**config.mk**
```make
export PLATFORM = asap7
export DESIGN_NAME = enco_pulse_gen
export DESIGN_NICKNAME = d
export VERILOG_FILES = /design/src/rtl/enco_pulse_gen.sv
export SDC_FILE = /design/constraint.sdc
export NUM_CORES = 1
export LEC_CHECK = 0
export BUFFER_PORTS_ARGS = -buffer_cell BUFx2_ASAP7_75t_R
export CORE_MARGIN = 1
export CORE_UTILIZATION = 45
export CORNER = TC
export CTS_CLUSTER_DIAMETER = 10
export CTS_CLUSTER_SIZE = 25
export DETAILED_ROUTE_END_ITERATION = 6
export SLEW_MARGIN = 20
export SYNTH_ARGS = -nofsm -noshare
export SYNTH_HDL_FRONTEND = slang
export SYNTH_SLANG_ARGS = --single-unit
```
**constraint.sdc**
```tcl
# times in ps, capacitances in fF
create_clock -name clk1 -period 390 [get_ports clk1]
set_input_delay 19.5 -clock clk1 [delete_from_list [all_inputs] [get_ports clk1]]
set_output_delay 19.5 -clock clk1 [all_outputs]
set_load 1 [all_outputs]
```
**src/rtl/enco_pulse_gen.sv**
```systemverilog
// -----------------------------------------------------------------------------
// enco_pulse_gen
// Quadrature encoder pulse generator. Converts a requested A-channel pulse count
// per gate window (2^WIN_LOG2 clk1 cycles) into evenly spaced quadrature A/B
// edges, using the same gate window as the speed-measurement prescaler so a
// looped-back enc_a reads back the requested speed.
//
// Optional feature macro: ENCO_GEN_INDEX_EN
//   defined   : an index counter emits one enc_z strobe every INDEX_PPR A-rises
//   undefined : enc_z is tied low
//
// Parameters
//   WIN_LOG2  : log2 of the gate window length in clk1 cycles (10..24)
//   INDEX_PPR : A pulses per emulated revolution, index feature only (2..65535)
//
// Ports
//   clk1      : system clock, rising edge
//   rst_n     : asynchronous active-low reset
//   en        : step enable; low freezes A/B and clears the phase accumulator
//   speed     : requested A pulses per window, sampled at the window boundary
//   dir       : 1 = A leads B, 0 = B leads A, sampled with speed
//   enc_a     : quadrature channel A
//   enc_b     : quadrature channel B
//   pulse     : one-cycle strobe in the cycle enc_a becomes 1
//   win_start : one-cycle strobe in the first cycle of each window
//   enc_z     : one-cycle index strobe
// -----------------------------------------------------------------------------
module enco_pulse_gen #(
    parameter int unsigned WIN_LOG2  = 17,
    parameter int unsigned INDEX_PPR = 200
) (
    input  logic       clk1,
    input  logic       rst_n,
    input  logic       en,
    input  logic [7:0] speed,
    input  logic       dir,
    output logic       enc_a,
    output logic       enc_b,
    output logic       pulse,
    output logic       win_start,
    output logic       enc_z
);

    localparam int unsigned ACC_W = WIN_LOG2;
    localparam int unsigned SUM_W = WIN_LOG2 + 1;

    // Encoding equals {A,B}, so the state register drives the outputs directly
    typedef enum logic [1:0] {
        Q_00 = 2'b00,
        Q_10 = 2'b10,
        Q_11 = 2'b11,
        Q_01 = 2'b01
    } quad_t;

    logic [ACC_W-1:0] r_cnt;
    logic [7:0]       r_speed_q;
    logic             r_dir_q;
    logic             r_win_start;
    logic [ACC_W-1:0] r_acc;
    quad_t            r_quad;
    quad_t            w_quad_next;
    logic             r_pulse;

    logic             w_cnt_last;
    logic [SUM_W-1:0] w_inc;
    logic [SUM_W-1:0] w_sum;
    logic             w_carry;
    logic             w_step;
    logic             w_a_rise;

    // Free-running window counter; speed/dir are captured in its last cycle
    assign w_cnt_last = &r_cnt;

    always_ff @(posedge clk1 or negedge rst_n) begin
        if (!rst_n) begin
            r_cnt       <= '0;
            r_speed_q   <= '0;
            r_dir_q     <= 1'b0;
            r_win_start <= 1'b0;
        end else begin
            r_cnt       <= r_cnt + ACC_W'(1);
            r_win_start <= w_cnt_last;
            if (w_cnt_last) begin
                r_speed_q <= speed;
                r_dir_q   <= dir;
            end
        end
    end

    // Phase accumulator: four carries per requested A pulse, spread over the window
    assign w_inc   = SUM_W'({r_speed_q, 2'b00});
    assign w_sum   = SUM_W'(r_acc) + w_inc;
    assign w_carry = w_sum[SUM_W-1];
    assign w_step  = en & w_carry;

    always_ff @(posedge clk1 or negedge rst_n) begin
        if (!rst_n) begin
            r_acc <= '0;
        end else if (!en) begin
            r_acc <= '0;
        end else begin
            r_acc <= w_sum[ACC_W-1:0];
        end
    end

    // Quadrature state register
    always_ff @(posedge clk1 or negedge rst_n) begin
        if (!rst_n) begin
            r_quad <= Q_00;
        end else begin
            r_quad <= w_quad_next;
        end
    end

    // Quadrature next state: one Gray step per carry, direction from dir_q
    always_comb begin
        w_quad_next = r_quad;
        w_a_rise    = 1'b0;
        if (w_step) begin
            unique case (r_quad)
                Q_00:    w_quad_next = r_dir_q ? Q_10 : Q_01;
                Q_10:    w_quad_next = r_dir_q ? Q_11 : Q_00;
                Q_11:    w_quad_next = r_dir_q ? Q_01 : Q_10;
                Q_01:    w_quad_next = r_dir_q ? Q_00 : Q_11;
                default: w_quad_next = Q_00;
            endcase
            w_a_rise = ~r_quad[1] & w_quad_next[1];
        end
    end

    // A-rise strobe, aligned with the A/B update
    always_ff @(posedge clk1 or negedge rst_n) begin
        if (!rst_n) begin
            r_pulse <= 1'b0;
        end else begin
            r_pulse <= w_a_rise;
        end
    end

`ifdef ENCO_GEN_INDEX_EN
    localparam logic [15:0] IDX_LAST = 16'(INDEX_PPR - 1);

    logic [15:0] r_idx_cnt;
    logic        r_enc_z;
    logic        w_idx_wrap;

    // Index counter advances on every A-rise regardless of direction
    assign w_idx_wrap = (r_idx_cnt == IDX_LAST);

    always_ff @(posedge clk1 or negedge rst_n) begin
        if (!rst_n) begin
            r_idx_cnt <= '0;
            r_enc_z   <= 1'b0;
        end else begin
            r_enc_z <= w_a_rise & w_idx_wrap;
            if (w_a_rise) begin
                r_idx_cnt <= w_idx_wrap ? 16'd0 : r_idx_cnt + 16'd1;
            end
        end
    end

    assign enc_z = r_enc_z;
`else
    assign enc_z = 1'b0;
`endif

    assign enc_a     = r_quad[1];
    assign enc_b     = r_quad[0];
    assign pulse     = r_pulse;
    assign win_start = r_win_start;

endmodule

```
# Word-level counts from Yosys, hierarchy flattened

Index checks and enable logic that the tools add are counted.

Input port bits: 12
Flip-flop bits (word level): 47
Output and inout port bits: 5

Equality and inequality tests: 3
Add/sub/neg operators: 2
Bitwise logic cells: 3
Reductions and logical operators: 2
Multiplexer cells: 8

Operator list:

| kind                                                            | number |
|---|---|
| 17-bit by 10-bit adder with 18-bit output                       | 1 |
| 17-bit by 1-bit adder with 17-bit output, second input constant | 1 |
| 17-bit 2-to-1 mux                                               | 1 |
| 17-bit AND reduction                                            | 1 |
| 2-bit 2-to-1 mux                                                | 5 |
| 2-bit case mux with 4 select lines                              | 1 |
| 2-bit == test, second input constant                            | 2 |
| 1-bit bitwise AND                                               | 2 |
| 2-bit by 1-bit == test with 1-bit output, second input constant | 1 |
| 2-bit logical NOT                                               | 1 |
| 1-bit 2-to-1 mux                                                | 1 |
| 1-bit inverter                                                  | 1 |

# Longest topological paths before layout

Gate-level depths: netlist of the first run.

Depth in word-level cells: 5
Gate-level depth with buffers: 8
Gate-level depth less buffers: 7

# Worst setup path before layout of the first run

Ideal clock, no wire load.

Path kind: reg2reg
Start point: register r_cnt[0]
End point: register r_speed_q[4]
Cell stages (with the launch flop): 8
Required time: 371.2 ps
Path buffers: 2
Slack: 69.8 ps
Setup time: 18.8 ps
Arrival: 301.4 ps
Period minus slack after synthesis: 320.2 ps
Path through: DFFASRHQNx1 -> OR5x1 -> OR4x1 -> OR3x1 -> BUFx6f -> BUFx6f -> NAND2x1 -> OA21x2

Cells in the longest elaborated chain, start to end: 1

RTL lines:

| item                   | RTL line | source |
|---|---|---|
| from (decl)            | 55       | `logic [ACC_W-1:0] r_cnt;` |
| from (signal assigned) | 81       | `r_cnt <= r_cnt + ACC_W'(1);` |
| 17-bit AND reduction   | 72       | `assign w_cnt_last = &r_cnt;` |
| to (signal assigned)   | 84       | `r_speed_q <= speed;` |
| to (decl)              | 56       | `logic [7:0] r_speed_q;` |

No other way between the ends.
A chain may end at the register's enable or synchronous reset.

# Worst setup path in the final report of the first run

Start point: register r_cnt[0]
End point: register r_speed_q[5]

Same word-level chain as after synthesis.

==> results of run 1 <==
logic make-up after synthesis:
group / after synthesis / synth area share, %
flops: 45 / 46.2
fa+ha+maj: 4 / 1.62
compound gates: 41 / 13.0
xor+xnor: 25 / 10.9
simple gates: 93 / 23.2
other cells: 2 / 0.237
buf+inv: 28 / 4.82
power by group:
part / internal (mW) / leakage (nW) / switching, mW
logic: 0.00490 / 24.3 / 0.00873
clock network: 0.0184 / 0.614 / 0.0469
registers: 0.0766 / 6.58 / 0.000135
registers in the layout, summed over array words and instances, names as in the netlist:
register / count
r_speed_q: 8
r_cnt: 17
pulse: 1
r_dir_q: 1
r_quad: 2
r_acc: 15
win_start: 1
layer usage:
layer | up-vias | part of all wire [%]
M1 | 913 | -
M2 | 1326 | 43
M3 | 66 | 49
M4 | 13 | 5.4
M5 | 0 | 2.5
M6 | 0 | 0
M7 | - | 0
layout make-up:
class | instances | area [µm²] | share of cell area [%]
Tap cell | 66 | 1.92 | 4.46
Multi-Input combinational cell | 163 | 18.0 | 41.7
Tie cell | 46 | 2.01 | 4.66
Sequential cell | 45 | 17.1 | 39.5
Inverter | 15 | 0.671 | 1.55
Clock inverter | 2 | 0.175 | 0.405
Timing Repair Buffer | 39 | 2.90 | 6.72
Clock buffer | 6 | 0.437 | 1.01
worst max path at each step:
stage / from / to / slack, ps / cells after the start
6_report: r_cnt[0] / r_speed_q[5] / 36 / 5
5_1_grt: r_cnt[0] / r_speed_q[4] / 20 / 5
4_1_cts: r_cnt[0] / r_speed_q[7] / 36 / 5
3_5_place_dp: r_cnt[0] / r_speed_q[7] / 47 / 5
3_3_place_gp: r_cnt[0] / r_speed_q[7] / 52 / 5
2_1_floorplan: r_cnt[0] / r_speed_q[4] / 70 / 7
critical path, stage by stage, from the launching register on:
cell,delay [ps]
DFFASRHQNx1,84
OR5x1,66
OR4x1,46
OR3x1,80
NAND2x1,28
OA21x2,26
layout by cell type (no fill, tap or decap), types with 2 or more instances in the layout:
cell / n
DFFASRHQNx1: 45
TIEHIx1: 45
BUFx2: 41
AND2x2: 20
XOR2x2: 18
OR3x1: 16
NAND2x1: 16
INVx1: 14
NOR2x1: 12
OA21x2: 10
AND3x1: 8
AO21x1: 7
XNOR2x2: 6
OR5x1: 5
OR2x2: 5
OAI21x1: 5
OR4x1: 4
AOI21x1: 4
AND4x1: 4
BUFx3: 4
OAI22x1: 3
MAJx2: 3
AO221x1: 3
OA211x2: 3
AOI22x1: 2
NOR3x1: 2
==> impl_metrics.ini, run 1 <==
[drt]
m3_length_um = 271
drtIter0Drc = 30
drt-pass1-iter-count = 3
post_drt_wl_per_cell_um = 1.45
vias = 2318
viasPerCell = 6.07
wl_m4_um = 30
drcViolationCount = 0
m2_length_um = 239
antenna_left = 0
routed_wl_um = 555

[timing]
period_share_pct = 90.7
finalWorstSetupSlack_ps = 36.3
slew_viol_final = 0
fmax_ghz = 2.83
rsz0062_at_grt = no
hold_viol = 0
holdWs_ps = 8.38
setup_violations = 0
fin_skew_ps = 7.33
timing.slew.headroom_pct = 37.0
tightestPinTransition_ps = 201
fin_tns_setup_ps = 0
timing.final.crit_period_ps = 354

[synth]
post-synth-top-area-cell = DFFASRHQNx1
synth_seq_area_share_pct = 46.2
synth_cell_types = 36
syn_area_um2 = 36.9
yosysWarnings = 1
syn_inst = 238
synth_top_area_share_pct = 46.2
synth-main-ff-cell = DFFASRHQNx1
synth-seq-cells = 45
synthArstFlopShare_pct = 100
yosysMostFrequentCell = DFFASRHQNx1
synth_area_leaders = DFFASRHQNx1, XOR2x2, AND2x2
synth_area_per_cell_um2 = 0.155
synth_commonest_cells = DFFASRHQNx1, AND2x2, XOR2x2

[global_routing]
grt_max_degree = 46
grt_overflow = 0
gr-usage-m4_pct = 1.81
use_m2_pct = 13.9
grt_use_total_pct = 5.89
use_m3_pct = 11.5
grt_first_pass_wirelength_um = 950
grt_busiest_layer = M2
grt_pass1_vias = 2159

[finish]
fin_cells = 382
drive_gt1_share_pct = 36.1
num_antenna_cells = 0
finish.net_count = 328
final_core_utilization_pct = 53.7
area_growth_pct = 16.9
fin_area_um2 = 43.2
fill_cells = 434

[placement]
dp.cells = 354
gp_congestion = 0.514
hpwl_um = 394
place_area_um2 = 41.1
port_buffers = 15
pre_cts_ws_ps = 47.0

[floorplan]
die_x_um = 11.1
io_pins = 17
core.rowCount = 33
initial_core_util_pct = 45.9
fp.coreArea_um2 = 80.4
die_area_um2 = 122
die_h_um = 11.1

[clocking]
cts-root-buf = BUFx2
numCtsBuffers = 5
cts_tree = built
cts_post_setup_buffers_inserted = 0
cts_buffer_depth = 2
clk_pin_slew_ps = 45
cts.sinks = 45
insertion_delay_ps = 58
cts.repair.resized = 0
htreeDepth = 2
hold_buffers = 20

[setup_path]
crit_type = flop to flop
worstRegToRegCells = 5
r2r_slack_ps = 36
crit_path_max_fanout = 17
startpoint_type = flop
endpoint_kind = flop
crit-reg2reg-capture = r_speed_q[5]
critPathArrivalTime_ps = 393
crit_required_ps = 429
worstReg2RegStart = r_cnt[0]

[min_path]
min-delay-start = speed[0]
hold_class = input pin to flop
hold_end = r_speed_q[0]
worstHoldPathCells = 4

[pwr]
power_density_nw_per_um2 = 3610
p_leak_nw = 31.5
vdd_ir_drop_max_mv = 1.46
total_power_mw = 0.156

[run_status]
status = completed

[run]
drv_cap = 0
Note: power is estimated with default switching activity, not from simulation.
==> inputs of run 2 (changes only) <==
==> constraint.sdc (replaced) <==
# times in ps, capacitances in fF
create_clock -name clk1 -period 450 [get_ports clk1]
set_input_delay 22.5 -clock clk1 [delete_from_list [all_inputs] [get_ports clk1]]
set_output_delay 22.5 -clock clk1 [all_outputs]
set_load 1 [all_outputs]
==> impl_metrics.ini, run 2 (synthesis results as in run 1) <==
[pwr]
p_switching_mw = 0.0497
power_frac_comb_pct = 8.2
p_sw_share_pct = 34.6
internal-power_mw = 0.0940
p_clk_share_pct = 45.5
power_density_nw_per_um2 = 3340
p_seq_share_pct = 46.2
p_leak_nw = 30.9
total_power_mw = 0.144
vdd_ir_drop_max_mv = 1.21

[timing]
timing.final.crit_period_ps = 364
hold_viol = 0
fmax_ghz = 2.75
fin_tns_setup_ps = 0
fin_skew_ps = 7.54
rsz0062_at_grt = no
setup_violations = 0
period_share_pct = 80.9
slew_viol_final = 0
timing.slew.headroom_pct = 37.6
holdWs_ps = 11.2
tightestPinTransition_ps = 200

[clocking]
cts.repair.resized = 0
cts_buffer_depth = 2
insertion_delay_ps = 58
cts.sinks = 45
htreeDepth = 2
numCtsBuffers = 5
cts_tree = built
cts_post_setup_buffers_inserted = 0
hold_buffers = 20
cts-root-buf = BUFx2
clk_pin_slew_ps = 47

[finish]
drive_gt1_share_pct = 35.3
finish.net_count = 324
final_core_utilization_pct = 53.5
largest_reg_flops = 17
area_growth_pct = 16.4
regMostFlops = r_cnt
reg.largest.list = r_cnt: 17 flops, r_acc: 15 flops, r_speed_q: 8 flops
final_cell_mix = DFFASRHQNx1, TIEHIx1, BUFx2
fill_cells = 418
num_antenna_cells = 0

[setup_path]
startpoint_type = flop
crit-reg2reg-capture = r_speed_q[4]
critPathCapture = r_speed_q[4]
path_depth = 5
crit_path_max_fanout = 17
critPathArrivalTime_ps = 404
endpoint_kind = flop
worstRegToRegCells = 5
crit_type = flop to flop
crit_path_cell_trace = OR5x1 -> OR4x1 -> OR3x1 -> NAND2x1 -> OA21x2
crit_required_ps = 490
crit_family = simple AND/OR/NAND/NOR gates
cpPeakStageDelay_ps = 83
path_buf_inv = 0
worstReg2RegStart = r_cnt[0]
r2r_slack_ps = 86
cpMaxStageDelayCell = DFFASRHQNx1
crit_path_start = r_cnt[0]

[global_routing]
grt_use_total_pct = 5.98
grt_first_pass_wirelength_um = 972
grt_overflow = 0
use_m3_pct = 11.9
grt_max_degree = 46
grt_pass1_vias = 2198
grt_busiest_layer = M2
use_m2_pct = 14.2
gr-usage-m4_pct = 1.81

[floorplan]
io_pins = 17
core.rowCount = 33
die_h_um = 11.1
initial_core_util_pct = 45.9
die_area_um2 = 122
fp.coreArea_um2 = 80.4
die_x_um = 11.1

[drt]
wl_m4_um = 29
post_drt_wl_per_cell_um = 1.46
antenna_left = 0
vias = 2262
m2_length_um = 242
drt-pass1-iter-count = 3
routed_wl_um = 550
m3_length_um = 266
drtIter0Drc = 61
drcViolationCount = 0
viasPerCell = 5.98

[run]
drv_cap = 0

[placement]
port_buffers = 15
hpwl_um = 395
gp_congestion = 0.514

[min_path]
hold_class = input pin to flop

[run_status]
status = completed
run 2: changes by cell type in the layout (fill, tap and decap cells not counted), sizes merged:
cell / before / now
BUF: 45 / 41
run 2: power by group through the flow:
| stage | Sequential, mW | Clock (mW) | Combinational [mW] |
|---|---|---|---|
| 4_1_cts | 0.0664 | 0.0675 | 0.0118 |
| 3_3_place_gp | 0.0692 | 0 | 0.00898 |
| 3_5_place_dp | 0.0692 | 0 | 0.00897 |
| 2_1_floorplan | 0.0692 | 0 | 0.00515 |
| 6_report | 0.0665 | 0.0655 | 0.0118 |
| 5_1_grt | 0.0665 | 0.0706 | 0.0129 |
run 2: cell type report:
type                            count  area (µm²)  area share, %
Tie cell                           46        2.01           4.68
Multi-Input combinational cell    163        18.0           41.9
Clock inverter                      2       0.204          0.475
Clock buffer                        6       0.569           1.32
Tap cell                           66        1.92           4.48
Timing Repair Buffer               35        2.55           5.94
Inverter                           15       0.671           1.56
Sequential cell                    45        17.1           39.7
run 2: metal layers:
metal | up-vias | share of wire (%)
M7 | - | 0
M6 | 0 | 0
M5 | 0 | 2.0
M4 | 11 | 5.3
M3 | 60 | 48
M2 | 1287 | 44
M1 | 904 | -
run 2: worst min path at each step:
stage,slack [ps],cells past startpoint,startpoint,end
4_1_cts,8,4,speed[7],r_speed_q[7]
5_1_grt,8,4,speed[7],r_speed_q[7]
6_report,11,4,speed[7],r_speed_q[7]
3_3_place_gp,48,2,speed[7],r_speed_q[7]
3_5_place_dp,48,2,speed[7],r_speed_q[7]
2_1_floorplan,1,0,rst_n,pulse
run 2: tightest hold or removal path: stages:
cell,delay [ps]
BUFx2,15
BUFx2,17
BUFx2,17
AO21x1,20
run 2: through the flow:
| stage | setup WS, ps | cells | instance area (µm²) |
|---|---|---|---|
| global placement | 97.6 | 350 | 40.8 |
| detailed placement | 92.7 | 350 | 40.8 |
| floorplan | 130 | 282 | 38.8 |
| global route | 70.5 | 378 | 43.0 |
| CTS | 84.6 | 378 | 43.0 |
| finish | 86.1 | 378 | 43.0 |
==> inputs of run 3 (changes only) <==
==> constraint.sdc (replaced) <==
# times in ps, capacitances in fF
create_clock -name clk1 -period 370 [get_ports clk1]
set_input_delay 18.5 -clock clk1 [delete_from_list [all_inputs] [get_ports clk1]]
set_output_delay 18.5 -clock clk1 [all_outputs]
set_load 1 [all_outputs]
==> impl_metrics.ini, run 3 (synthesis results as in run 1) <==
[min_path]
min-delay-start = speed[1]
hold_class = input pin to flop
worstHoldPathCells = 4
hold_end = r_speed_q[1]

[finish]
final_core_utilization_pct = 54.1
fin_cells = 384
area_growth_pct = 17.9
regMostFlops = r_cnt
num_antenna_cells = 0
seqCellArea_um2 = 17.1
drive_gt1_share_pct = 36.5
fill_cells = 440
final_cell_mix = DFFASRHQNx1, TIEHIx1, BUFx2
reg.largest.list = r_cnt: 17 flops, r_acc: 15 flops, r_speed_q: 8 flops
finish.net_count = 330
largest_reg_flops = 17
multiInputGateArea_um2 = 18.0

[timing]
setup_violations = 0
finalWorstSetupSlack_ps = 33.9
hold_viol = 0
fin_tns_setup_ps = 0
fin_skew_ps = 6.75
tightestPinTransition_ps = 196
period_share_pct = 90.8
rsz0062_at_grt = no
timing.slew.headroom_pct = 38.8
slew_viol_final = 0
fmax_ghz = 2.98
timing.final.crit_period_ps = 336

[floorplan]
fp.coreArea_um2 = 80.4
die_x_um = 11.1
io_pins = 17
die_area_um2 = 122
core.rowCount = 33
initial_core_util_pct = 45.9
die_h_um = 11.1

[drt]
highest_layer = M5
viasPerCell = 6.03
routed_wl_um = 545
m3_length_um = 266
m2_length_um = 230
antenna_left = 0
wl_m4_um = 35
drt-pass1-iter-count = 3
post_drt_wl_per_cell_um = 1.42
drtIter0Drc = 40
vias = 2317
drcViolationCount = 0

[clocking]
cts_tree = built
htreeDepth = 2
clk_pin_slew_ps = 48
insertion_delay_ps = 58
cts_buffer_depth = 2
numCtsBuffers = 5
cts.sinks = 45
cts-root-buf = BUFx2
cts_post_setup_buffers_inserted = 0

[global_routing]
grt_first_pass_wirelength_um = 951
grt_pass1_vias = 2153
grt_overflow = 0
grt_max_degree = 46
grt_use_total_pct = 5.87

[placement]
hpwl_um = 389
gp_congestion = 0.529
dp.cells = 356
port_buffers = 15
pre_cts_ws_ps = 39.7

[run]
drv_cap = 0

[pwr]
power_density_nw_per_um2 = 4040
vdd_ir_drop_max_mv = 1.43
total_power_mw = 0.176
p_leak_nw = 32.2

[run_status]
status = completed

[setup_path]
r2r_slack_ps = 34
worstReg2RegStart = r_cnt[1]
crit-reg2reg-capture = r_speed_q[5]
critPathArrivalTime_ps = 378
crit_path_max_fanout = 17
endpoint_kind = flop
worstRegToRegCells = 6
startpoint_type = flop
crit_type = flop to flop
crit_required_ps = 412
==> run 3: cell types whose count changed in the layout (fill, tap and decap cells not counted), sizes merged <==
cell and change:
BUF +6
==> run 3: timing repair <==
action                     CTS  global route
resized for setup            0             0
setup endpoints to repair    0             0
hold buffers                20             0
hold endpoints to repair    42             0
==> run 3: cell type report <==
type | instances | share of cell area, %
clock buffer | 6 | 1.31
tie | 46 | 4.62
clock inverter | 2 | 0.469
timing repair buffer | 41 | 7.07
sequential | 45 | 39.2
multi-input combinational | 163 | 41.4
tap | 66 | 4.42
inverter | 15 | 1.54
==> run 3: routing by layer <==
layer / track usage (%) / vias up
M1: - / 916
M2: 14.2 / 1312
M3: 11.4 / 73
M4: 1.84 / 16
M5: 1.47 / 0
M6: 0 / 0
M7: 0 / -
==> run 3: where the power goes <==
part	leakage [nW]	internal, mW	switching [mW]	total (mW)
Combinational	24.7	0.00517	0.00922	0.0144
Sequential	6.58	0.0807	0.000144	0.0808
Clock	0.904	0.0288	0.0516	0.0804
==> run 3: metrics by stage <==
step | hold slack, ps | area, µm²
detailed placement | 44.9 | 41.3
floorplan | -2.66 | 38.8
global placement | 44.6 | 41.3
global route | 2.96 | 43.5
finish | 5.25 | 43.5
CTS | 5.29 | 43.5
==> run 3: worst max-delay path by stage <==
stage | startpoint | endpoint | slack [ps] | cells after the start
final | r_cnt[1] | r_speed_q[5] | 34 | 6
after global routing | r_speed_q[0] | r_acc[10] | 24 | 7
after CTS | r_speed_q[2] | r_quad[0] | 35 | 5
after detailed placement | r_speed_q[2] | r_quad[0] | 40 | 5
after global placement | r_speed_q[2] | r_quad[1] | 41 | 5
after floorplan | r_cnt[0] | r_speed_q[4] | 50 | 7
==> run 3: worst max-delay path: stages (launching register included) <==
cell         delay [ps]
DFFASRHQNx1          81
OR5x1                65
OR4x1                57
OR3x1                35
BUFx3                34
NAND2x1              19
OA21x2               24
